<file path="src/rtl/pipe_hazard_ctrl.sv">
// pipe_hazard_ctrl
//   Pipeline hazard controller: per-stage stall/flush generation for
//   backpressure, load-use and branch redirect, plus a RUN/DRAIN/TRAP/HALT
//   sequencer for trap entry and debug halt, and two saturating counters.
//
// Ports
//   clk_i, rst_ni        clock (rising edge), synchronous active-low reset
//   stage_valid_i[N]     stage holds a live instruction (index 0 = IF)
//   stage_busy_i[N]      stage cannot advance this cycle
//   load_use_hazard_i    ID consumes an EX load result
//   redirect_i           taken branch / jump at REDIRECT_STAGE
//   trap_req_i           exception / interrupt request
//   halt_req_i           debug halt request
//   resume_i             debug resume
//   clr_cnt_i            clear performance counters
//   stall_o[N]           per-stage hold
//   flush_o[N]           per-stage bubble insert
//   trap_ack_o           one-cycle trap-entry pulse
//   halted_o             core halted
//   state_o              RUN=0, DRAIN=1, TRAP=2, HALT=3
//   stall_cycles_o       RUN cycles with stall_o[0]=1 (saturating)
//   redirect_cnt_o       accepted redirects (saturating)
module pipe_hazard_ctrl #(
    parameter int NUM_STAGES     = 5,
    parameter int REDIRECT_STAGE = 2,
    parameter int DRAIN_TIMEOUT  = 16,
    parameter int CNT_W          = 32
) (
    input  logic                  clk_i,
    input  logic                  rst_ni,
    input  logic [NUM_STAGES-1:0] stage_valid_i,
    input  logic [NUM_STAGES-1:0] stage_busy_i,
    input  logic                  load_use_hazard_i,
    input  logic                  redirect_i,
    input  logic                  trap_req_i,
    input  logic                  halt_req_i,
    input  logic                  resume_i,
    input  logic                  clr_cnt_i,
    output logic [NUM_STAGES-1:0] stall_o,
    output logic [NUM_STAGES-1:0] flush_o,
    output logic                  trap_ack_o,
    output logic                  halted_o,
    output logic [1:0]            state_o,
    output logic [CNT_W-1:0]      stall_cycles_o,
    output logic [CNT_W-1:0]      redirect_cnt_o
);

    typedef enum logic [1:0] {
        ST_RUN   = 2'd0,
        ST_DRAIN = 2'd1,
        ST_TRAP  = 2'd2,
        ST_HALT  = 2'd3
    } state_t;

    localparam int DCNT_W = $clog2(DRAIN_TIMEOUT + 1);
    localparam logic [DCNT_W-1:0]     DCNT_LAST  = DCNT_W'(DRAIN_TIMEOUT - 1);
    localparam logic [NUM_STAGES-1:0] REDIR_MASK = NUM_STAGES'((1 << REDIRECT_STAGE) - 1);

    state_t                r_state, w_state_nxt;
    logic                  r_trap_pend, r_halt_pend;
    logic [DCNT_W-1:0]     r_dcnt;
    logic [CNT_W-1:0]      r_stall_cnt, r_redir_cnt;

    logic [NUM_STAGES-1:0] w_busy_eff, w_bstall, w_bflush;
    logic [NUM_STAGES-1:0] w_stall, w_flush;
    logic                  w_redir_acc, w_trap_ack, w_halted;
    logic                  w_drained, w_tmo;
    logic                  w_unused;

    // Stage 0 is force-held during DRAIN, so its busy bit must not create a
    // bubble in stage 1.
    assign w_busy_eff = (r_state == ST_DRAIN) ? {stage_busy_i[NUM_STAGES-1:1], 1'b0}
                                              : stage_busy_i;

    // Backpressure: stage k holds if any stage at or beyond k is busy; the
    // stage just past the highest busy one gets a bubble.
    assign w_bflush[0] = 1'b0;
    for (genvar k = 0; k < NUM_STAGES; k++) begin : g_bstall
        assign w_bstall[k] = |w_busy_eff[NUM_STAGES-1:k];
        if (k > 0) begin : g_bflush
            assign w_bflush[k] = w_bstall[k-1] & ~w_bstall[k];
        end
    end

    assign w_drained = ~|stage_valid_i[NUM_STAGES-1:1];
    assign w_tmo     = (r_dcnt == DCNT_LAST);
    assign w_unused  = stage_valid_i[0];

    always_comb begin
        w_state_nxt = r_state;
        w_stall     = '0;
        w_flush     = '0;
        w_redir_acc = 1'b0;
        w_trap_ack  = 1'b0;
        w_halted    = 1'b0;
        case (r_state)
            ST_RUN: begin
                w_stall     = w_bstall;
                w_flush     = w_bflush;
                w_redir_acc = redirect_i & ~w_bstall[REDIRECT_STAGE];
                // An accepted redirect kills the load consumer, so load-use
                // is only applied when no redirect is taken.
                if (load_use_hazard_i && !w_redir_acc) begin
                    w_stall[1:0] = 2'b11;
                    if (!w_bstall[2]) begin
                        w_flush[2] = 1'b1;
                    end
                end
                if (w_redir_acc) begin
                    w_stall = w_stall & ~REDIR_MASK;
                    w_flush = w_flush | REDIR_MASK;
                end
                if (trap_req_i || halt_req_i) begin
                    w_state_nxt = ST_DRAIN;
                end
            end
            ST_DRAIN: begin
                w_stall    = w_bstall;
                w_stall[0] = 1'b1;
                w_flush    = w_bflush;
                w_flush[0] = 1'b1;
                if (w_drained || w_tmo) begin
                    w_state_nxt = r_trap_pend ? ST_TRAP : ST_HALT;
                    if (!w_drained) begin
                        w_flush = '1;
                    end
                end
            end
            ST_TRAP: begin
                w_flush     = '1;
                w_trap_ack  = 1'b1;
                w_state_nxt = r_halt_pend ? ST_DRAIN : ST_RUN;
            end
            ST_HALT: begin
                w_stall  = '1;
                w_halted = 1'b1;
                if (resume_i) begin
                    w_state_nxt = ST_RUN;
                end
            end
            default: w_state_nxt = ST_RUN;
        endcase
        if (!rst_ni) begin
            w_stall     = '1;
            w_flush     = '1;
            w_trap_ack  = 1'b0;
            w_halted    = 1'b0;
            w_redir_acc = 1'b0;
        end
    end

    always_ff @(posedge clk_i) begin
        if (!rst_ni) begin
            r_state     <= ST_RUN;
            r_trap_pend <= 1'b0;
            r_halt_pend <= 1'b0;
            r_dcnt      <= '0;
            r_stall_cnt <= '0;
            r_redir_cnt <= '0;
        end else begin
            r_state <= w_state_nxt;
            if (r_state == ST_RUN && (trap_req_i || halt_req_i)) begin
                r_trap_pend <= trap_req_i;
                r_halt_pend <= halt_req_i;
            end
            if (r_state == ST_TRAP) begin
                r_trap_pend <= 1'b0;
            end
            if (r_state == ST_HALT && resume_i) begin
                r_halt_pend <= 1'b0;
            end
            if (r_state == ST_DRAIN && w_state_nxt == ST_DRAIN) begin
                r_dcnt <= r_dcnt + 1'b1;
            end else begin
                r_dcnt <= '0;
            end
            if (clr_cnt_i) begin
                r_stall_cnt <= '0;
                r_redir_cnt <= '0;
            end else begin
                if (r_state == ST_RUN && w_stall[0] && !(&r_stall_cnt)) begin
                    r_stall_cnt <= r_stall_cnt + 1'b1;
                end
                if (w_redir_acc && !(&r_redir_cnt)) begin
                    r_redir_cnt <= r_redir_cnt + 1'b1;
                end
            end
        end
    end

    assign stall_o        = w_stall;
    assign flush_o        = w_flush;
    assign trap_ack_o     = w_trap_ack;
    assign halted_o       = w_halted;
    assign state_o        = r_state;
    assign stall_cycles_o = r_stall_cnt;
    assign redirect_cnt_o = r_redir_cnt;

endmodule

</file>
<file path="config.mk">
export PLATFORM = ihp-sg13g2
export DESIGN_NAME = pipe_hazard_ctrl
export DESIGN_NICKNAME = d
export VERILOG_FILES = /design/src/rtl/pipe_hazard_ctrl.sv
export SDC_FILE = /design/constraint.sdc
export NUM_CORES = 1
export LEC_CHECK = 0
export CORE_MARGIN = 20
export CORE_UTILIZATION = 55
export DETAILED_ROUTE_END_ITERATION = 10
export DONT_BUFFER_PORTS = 1
export PLACE_DENSITY = 0.73
export SLEW_MARGIN = 20
export SYNTH_ARGS = -nofsm -noshare
export SYNTH_HDL_FRONTEND = slang
export SYNTH_SLANG_ARGS = --single-unit
</file>
<file path="constraint.sdc">
create_clock -name clk_i -period 4 [get_ports clk_i]
set_input_delay 0.4 -clock clk_i [delete_from_list [all_inputs] [get_ports clk_i]]
set_output_delay 0.4 -clock clk_i [all_outputs]
set_load 0.03 [all_outputs]
</file>
### Word-level counts from Yosys, hierarchy flattened

Index checks and enable logic that the tools add are counted.

| cells by class | value |
|---|---|
| add/subtract/negate cells | 3 |
| equal/unequal tests | 5 |
| multiplexer cells | 24 |
| bitwise gates (word level) | 10 |
| reductions and logical operators | 25 |

Operator list:

| operator | number |
|---|---|
| $add 32x1->32 const B | 2 |
| $reduce_and 32->1 | 2 |
| $pmux 5 s3 | 2 |
| $mux 5 | 4 |
| $mux 2 | 6 |
| $mux 1 | 11 |
| $pmux 2 s4 | 1 |
| $reduce_or 2->1 | 4 |
| $reduce_or 4->1 | 2 |
| $logic_and 1x1->1 | 7 |
| $add 5x1->5 const B | 1 |
| $and 1x1->1 | 5 |
| $eq 5x4->1 const B | 1 |
| $not 1->1 | 5 |
| $reduce_or 5->1 | 1 |
| $eq 2x1->1 const B | 2 |
| $eq 2x2->1 const B | 2 |
| $logic_not 1->1 | 4 |
| $reduce_or 3->1 | 1 |
| $logic_not 2->1 | 1 |
| $logic_or 1x1->1 | 2 |
| $reduce_and 2->1 | 1 |

| storage, ports and cells | value |
|---|---|
| bits in registers | 73 |
| input bits | 18 |
| output and inout bits | 78 |
| logic and storage cells | 73 |

### Longest topological paths before layout

Gate-level depths: netlist (run 1).

| logic depth | value |
|---|---|
| depth in word-level cells | 11 |
| mapped depth | 10 |
| depth with buffers taken out | 6 |

### Worst setup path before layout (run 1)

No wires, ideal clock.

| timing path | value |
|---|---|
| path type | input to register |
| start | input stage_busy_i[4] |
| end | register r_redir_cnt[29], in the netlist redirect_cnt_o[29] |
| setup time | 0.120 ns |
| arrival time | 1.588 ns |
| required time | 3.880 ns |
| path slack | 2.292 ns |
| cell stages on the path | 10 |
| path buffers | 4 |
| path through | buf_8 -> or4_1 -> buf_4 -> or4_1 -> buf_4 -> nor4_2 -> buf_8 -> nand4_1 -> xor2_1 -> nor2_2 |

| between the ends | value |
|---|---|
| cells in the longest elaborated chain, start to end | 6 |

RTL lines:

| element | RTL line | source |
|---|---|---|
| from (decl) | 32 | `input logic [NUM_STAGES-1:0] stage_busy_i,` |
| $reduce_or 3->1 | 79 | `assign w_bstall[k] = \|w_busy_eff[NUM_STAGES-1:k];` |
| $not 1->1 | 100 | `w_redir_acc = redirect_i & ~w_bstall[REDIRECT_STAGE];` |
| $and 1x1->1 | 100 |  |
| $mux 1 | 96 | `case (r_state)` |
| $mux 1 | 143 | `if (!rst_ni) begin` |
| $logic_and 1x1->1 | 184 | `if (w_redir_acc && !(&r_redir_cnt)) begin` |
| to (signal assigned) | 185 | `r_redir_cnt <= r_redir_cnt + 1'b1;` |
| to (decl) | 62 | `logic [CNT_W-1:0] r_stall_cnt, r_redir_cnt;` |

No other way between the ends.
A chain may end at the register's enable or synchronous reset.

### Worst setup path in the final report (run 1)

| timing path | value |
|---|---|
| start | register r_state[1], in the netlist state_o[1] |
| end | output flush_o[4] |

| between the ends | value |
|---|---|
| cells in the longest elaborated chain, start to end | 3 |
| elaborated cells between the ends (all ways) | 5 |
| those cells by class | eq/ne: 2; mux: 2; reduce/logical: 1 |

RTL lines:

| element | RTL line | source |
|---|---|---|
| from (decl) | 59 | `state_t r_state, w_state_nxt;` |
| from (signal assigned) | 161 | `r_state <= w_state_nxt;` |
| $eq 2x2->1 (tied with other cells) | 96 |  |
| $pmux 5 s3 (*) | 96 |  |
| $mux 5 (*) | 143 |  |
| to (decl) | 40 | `output logic [NUM_STAGES-1:0] flush_o,` |

Every way passes the cells marked *; elsewhere a longest branch is shown, timed or not.

==> results of run 1 <==
cells in the mapped netlist (all sizes together) (4+ instances only):
cell	instances	area (µm²)
xor2	30	435
and4	13	189
and3	9	114
nor2	77	570
a21o	5	63.5
nor4	13	163
nor3	30	279
nand3	31	281
inv	15	81.6
nand2	28	203
xnor2	18	261
dfrbpq	73	3580
nand2b	7	63.5
and2	12	109
nand4	26	283
a21oi	19	172
nor2b	5	45.4
buf	29	308
or2	4	36.3
o21ai	17	154
per-layer routing:
| metal | vias to the layer above | GRT usage (%) | part of all wire, % |
|---|---|---|---|
| Metal1 | 1777 | - | - |
| Metal2 | 1470 | 19.0 | 54 |
| Metal3 | 28 | 11.9 | 45 |
| Metal4 | 0 | 0 | 0.78 |
| Metal5 | - | 0 | 0 |
area by class of cell:
cell class / count / area (µm²)
Multi-Input combinational cell: 353 / 3540
Sequential cell: 73 / 3580
Timing Repair Buffer: 19 / 138
Clock inverter: 7 / 38.1
Tie cell: 73 / 530
Inverter: 15 / 81.6
Clock buffer: 17 / 392
Fill cell: 695 / 4930
path summary, 6_finish.rpt:
check	start	end	slack [ns]	cells past startpoint
setup reg to reg	state_o[1]	redirect_cnt_o[29]	2.31	7
setup / recovery	state_o[1]	flush_o[4]	2.06	5
hold reg to reg	r_dcnt[4]	r_dcnt[4]	0.30	1
hold / removal	rst_ni	state_o[1]	0.18	2
per-stage QoR:
| step | total power, mW | area [µm²] | cells |
|---|---|---|---|
| finish | 1.55 | 8300 | 557 |
| global route | 1.60 | 8300 | 557 |
| CTS | 1.56 | 8300 | 557 |
| detailed placement | 1.06 | 7870 | 533 |
| global placement | 1.05 | 7870 | 533 |
| floorplan | 1.05 | 8040 | 543 |
where the power goes:
part / switching (mW) / total (mW) / internal (mW)
sequential: 0.00472 / 0.997 / 0.993
clock: 0.197 / 0.503 / 0.306
combinational: 0.0374 / 0.0491 / 0.0117
total: 0.239 / 1.55 / 1.31
state kept, by name, indices dropped and copies added, names as in the netlist:
signal,flops
redirect_cnt_o,32
stall_cycles_o,32
r_dcnt,5
state_o,2
r_halt_pend,1
r_trap_pend,1
kinds of logic after synthesis:
kind of cell / count (synthesis) / synth area share (%)
other: 1 / 0.0965
AND/OR/NAND/NOR: 262 / 32.3
buffers and inverters: 44 / 5.19
AO/OA/AOI/OAI: 43 / 5.53
flip-flops: 73 / 47.6
XOR/XNOR: 48 / 9.27
cells in the final DEF (no fill, tap or decap), types with 4 or more instances in the layout:
| cell type | n |
|---|---|
| a21o_1 | 5 |
| a21oi_1 | 19 |
| and2_1 | 12 |
| and3_1 | 9 |
| and4_1 | 13 |
| buf_1 | 19 |
| buf_8 | 16 |
| dfrbpq_1 | 73 |
| inv_1 | 22 |
| nand2_1 | 28 |
| nand2b_1 | 7 |
| nand3_1 | 31 |
| nand4_1 | 26 |
| nor2_1 | 74 |
| nor2b_1 | 5 |
| nor3_1 | 29 |
| nor4_1 | 11 |
| o21ai_1 | 17 |
| or2_1 | 4 |
| tiehi | 73 |
| xnor2_1 | 18 |
| xor2_1 | 30 |
worst max-delay path, cell delays in order, from the launching register on:
cell and delay [ns]:
dfrbpq_1 0.23, buf_1 0.27, nand2b_1 0.15, nor4_1 0.05, nor3_1 0.22, a21oi_1 0.30
==> summary.txt, run 1 <==
Buffer count from post-CTS setup fixing -> 0
ANT cells -> 0
Gr usage total -> 7.53%
Area of the die -> 24,600 µm²
Critical Path AT -> 1.54 ns
Routed via count -> 3,275
DP Wirelength -> 10.5 mm
DIE WIDTH -> 157 µm
Worst setup SP type -> flop
Worst-path fanout max -> 8
Vias in the first global route -> 3,252
Clock buffer depth -> 2
Leak -> 335 nW
Syn_area_per_cell -> 16.0 µm²
Setup WS post-layout -> 2.06 ns
Num ports -> 96
Setup tns final -> 0 ns
Routed WL -> 13.4 mm
CTS Sinks -> 73
Final design utilization -> 62.7%
Synth Cell Area -> 7520 µm²
Largest net degree at the start of global routing -> 17
CP endpoint kind -> output pin
Inserted Clock Buffers -> 17
Port Buf Inserts -> 0
Area growth from synthesis to layout -> 10.4%
Synth warn -> 1
Core Box Area -> 13,200 µm²
Failing checks -> fanout limit
Max_cap viols -> 0
Die height -> 157 µm
Final Setup Violations -> 0
Pre-antenna DRT Iters -> 4
Root Buffer -> buf_4
Final min period -> 1.94 ns
Kind of critical path -> flop to output pin
Worst slew pin tran -> 0.377 ns
Worst slew margin relative to its limit -> 85.0%
Final Hold Vio Count -> 0
CTS tree -> built
Critical path data required time -> 3.60 ns
Vias per cell -> 5.88
Post-synthesis sequential area ratio -> 47.6%
Final hold slack -> 0.177 ns
FMAX -> 515 MHz
Worst min-delay path class -> primary input to flop
H-Tree Depth -> 4
CTS resizes -> 0
Detail Route Antenna Nets -> 0
Placement Setup Slack -> 2.15 ns
Synth Register Bits -> 73
Skew-Pair Late Insertion Delay -> 0.33 ns
Routability cong. -> 0.520
PD cells -> 187 nW/µm²
Fin. max-slew vios -> 0
GR Overflow Total -> 0
Yosys cell types -> 33
Max-fanout violation count -> 1
WL Metal4 -> 105 µm
WL per Instance -> 24.1 µm
Cell count after synthesis -> 471
Initial core utilization -> 56.8%
Post-CTS Hold Fix Bufs -> 0
Status -> finished, violations left
Layout cell share with drive strength beyond 1 -> 4.13%
Detail Route Metal3 WL -> 6.10 mm
Routed Metal2 length -> 7.20 mm
Initial antenna violation count -> 0
Tap cells -> 0
Clk_skew -> 0.00413 ns
Maximum VDD drop -> 0.00253 V
Ys flop type -> dfrbpq_1
RSZ-0062 raised after global routing -> no
Fin crit share -> 48.5%
Num rows -> 30
Residual DRC count -> 0
First-pass GRT wire length -> 21.0 mm
Nets -> 570
Drt initial violations -> 136
Clock-pin slew on the worst setup and hold paths -> 0.03 ns
No activity file was read; power rests on OpenSTA's default activity.
==> run 2, diff against run 1 <==
==> constraint.sdc (replaced) <==
create_clock -name clk_i -period 2 [get_ports clk_i]
set_input_delay 0.2 -clock clk_i [delete_from_list [all_inputs] [get_ports clk_i]]
set_output_delay 0.2 -clock clk_i [all_outputs]
set_load 0.03 [all_outputs]
==> summary.txt, run 2 (synthesis results as in run 1) <==
Failing checks -> fanout limit
Max-fanout violation count -> 1
Nets -> 588
Buffer count from post-CTS setup fixing -> 0
Tap cells -> 0
Kind of critical path -> flop to flop
Cells after DPL -> 548
Num ports -> 96
Maximum VDD drop -> 0.00628 V
Commonest non-fill, non-tap cells in the layout -> nor2_1 (74), dfrbpq_1 (73), tiehi (73)
Clock buffer depth -> 2
Max incr delay on CP -> 0.31 ns
Status -> finished, violations left
Worst slew margin relative to its limit -> 85.0%
Num rows -> 30
Final Setup Violations -> 0
Setup tns final -> 0 ns
Area growth from synthesis to layout -> 12.5%
WP buf/inv -> 0
Most common cell after layout, fill and taps aside -> nor2_1
Vias per cell -> 5.97
Leak -> 327 nW
Routed WL -> 14.1 mm
Inserted Clock Buffers -> 17
Largest net degree at the start of global routing -> 17
Layout cell share with drive strength beyond 1 -> 4.00%
Drt initial violations -> 165
Residual DRC count -> 0
R2R setup slack -> 0.30 ns
Worst-path fanout max -> 7
CTS resizes -> 0
Die height -> 157 µm
Worst min-delay path class -> primary input to flop
Fin crit share -> 85.2%
FMAX -> 587 MHz
CP endpoint kind -> flop
Core Box Area -> 13,200 µm²
Placement Setup Slack -> 0.320 ns
Initial antenna violation count -> 0
Skew-Pair Late Insertion Delay -> 0.33 ns
CTS Sinks -> 73
PD cells -> 367 nW/µm²
Clk_skew -> 0.00348 ns
H-Tree Depth -> 4
Design area -> 8460 µm²
DP Wirelength -> 11.1 mm
Initial core utilization -> 56.8%
Final min period -> 1.70 ns
First-pass GRT wire length -> 22.4 mm
Critical-path cell list -> nand4_1 > or3_1 > or2_1 > nor4_2 > and4_1 > nor3_1
Final Hold Vio Count -> 0
Post-CTS Hold Fix Bufs -> 3
Final design utilization -> 63.9%
Root Buffer -> buf_4
Vias in the first global route -> 3,451
Critical Path AT -> 1.91 ns
Routed via count -> 3,432
Critical path data required time -> 2.21 ns
Port Buf Inserts -> 0
Crit-path leading delay family -> simple AND/OR/NAND/NOR gates
WL per Instance -> 24.6 µm
Clock-pin slew on the worst setup and hold paths -> 0.03 ns
Setup WS post-layout -> 0.297 ns
Max_cap viols -> 0
Worst slew pin tran -> 0.377 ns
Final Non-Filler Cells -> 575
Routability cong. -> 0.521
CTS tree -> built
RSZ-0062 raised after global routing -> no
Worst setup SP type -> flop
GR Overflow Total -> 0
Overall power -> 3.10 mW
ANT cells -> 0
DIE WIDTH -> 157 µm
Fin. max-slew vios -> 0
Placed cell areas -> 7980 µm²
Final hold slack -> 0.0220 ns
Detail Route Antenna Nets -> 0
Area of the die -> 24,600 µm²
Pre-antenna DRT Iters -> 4
Slowest CP cell -> dfrbpq_1
Gr usage total -> 8.03%
run 2: path summary, 6_finish.rpt:
| check | startpoint | endpoint | depth (start not counted) |
|---|---|---|---|
| hold / removal | clr_cnt_i | stall_cycles_o[13] | 3 |
| setup / recovery | stall_cycles_o[9] | stall_cycles_o[30] | 6 |
| hold reg to reg | r_dcnt[4] | r_dcnt[4] | 1 |
| setup reg to reg | stall_cycles_o[9] | stall_cycles_o[30] | 6 |
run 2: where the power goes:
group / switching (mW) / internal, mW
registers: 0.00786 / 1.99
clock network: 0.388 / 0.612
logic: 0.0787 / 0.0278
total: 0.475 / 2.63
run 2: cell type report:
class	instances	area, µm²
tie cells	73	530
flip-flops and latches	73	3580
clock inverters	7	38.1
fillers	682	4770
multi-input cells	353	3540
clock buffers	17	392
inverters	15	81.6
repair buffers	37	296
run 2: metal layers:
metal   GRT usage [%]  wire length, µm
Metal2           20.4             7500
Metal3           12.6             6430
Metal4              0              215
Metal5              0                0
run 2: tightest hold or removal path, cell delays in order:
cell and delay (ns):
nor2_1 0.04, o21ai_1 0.05, a21oi_1 0.03
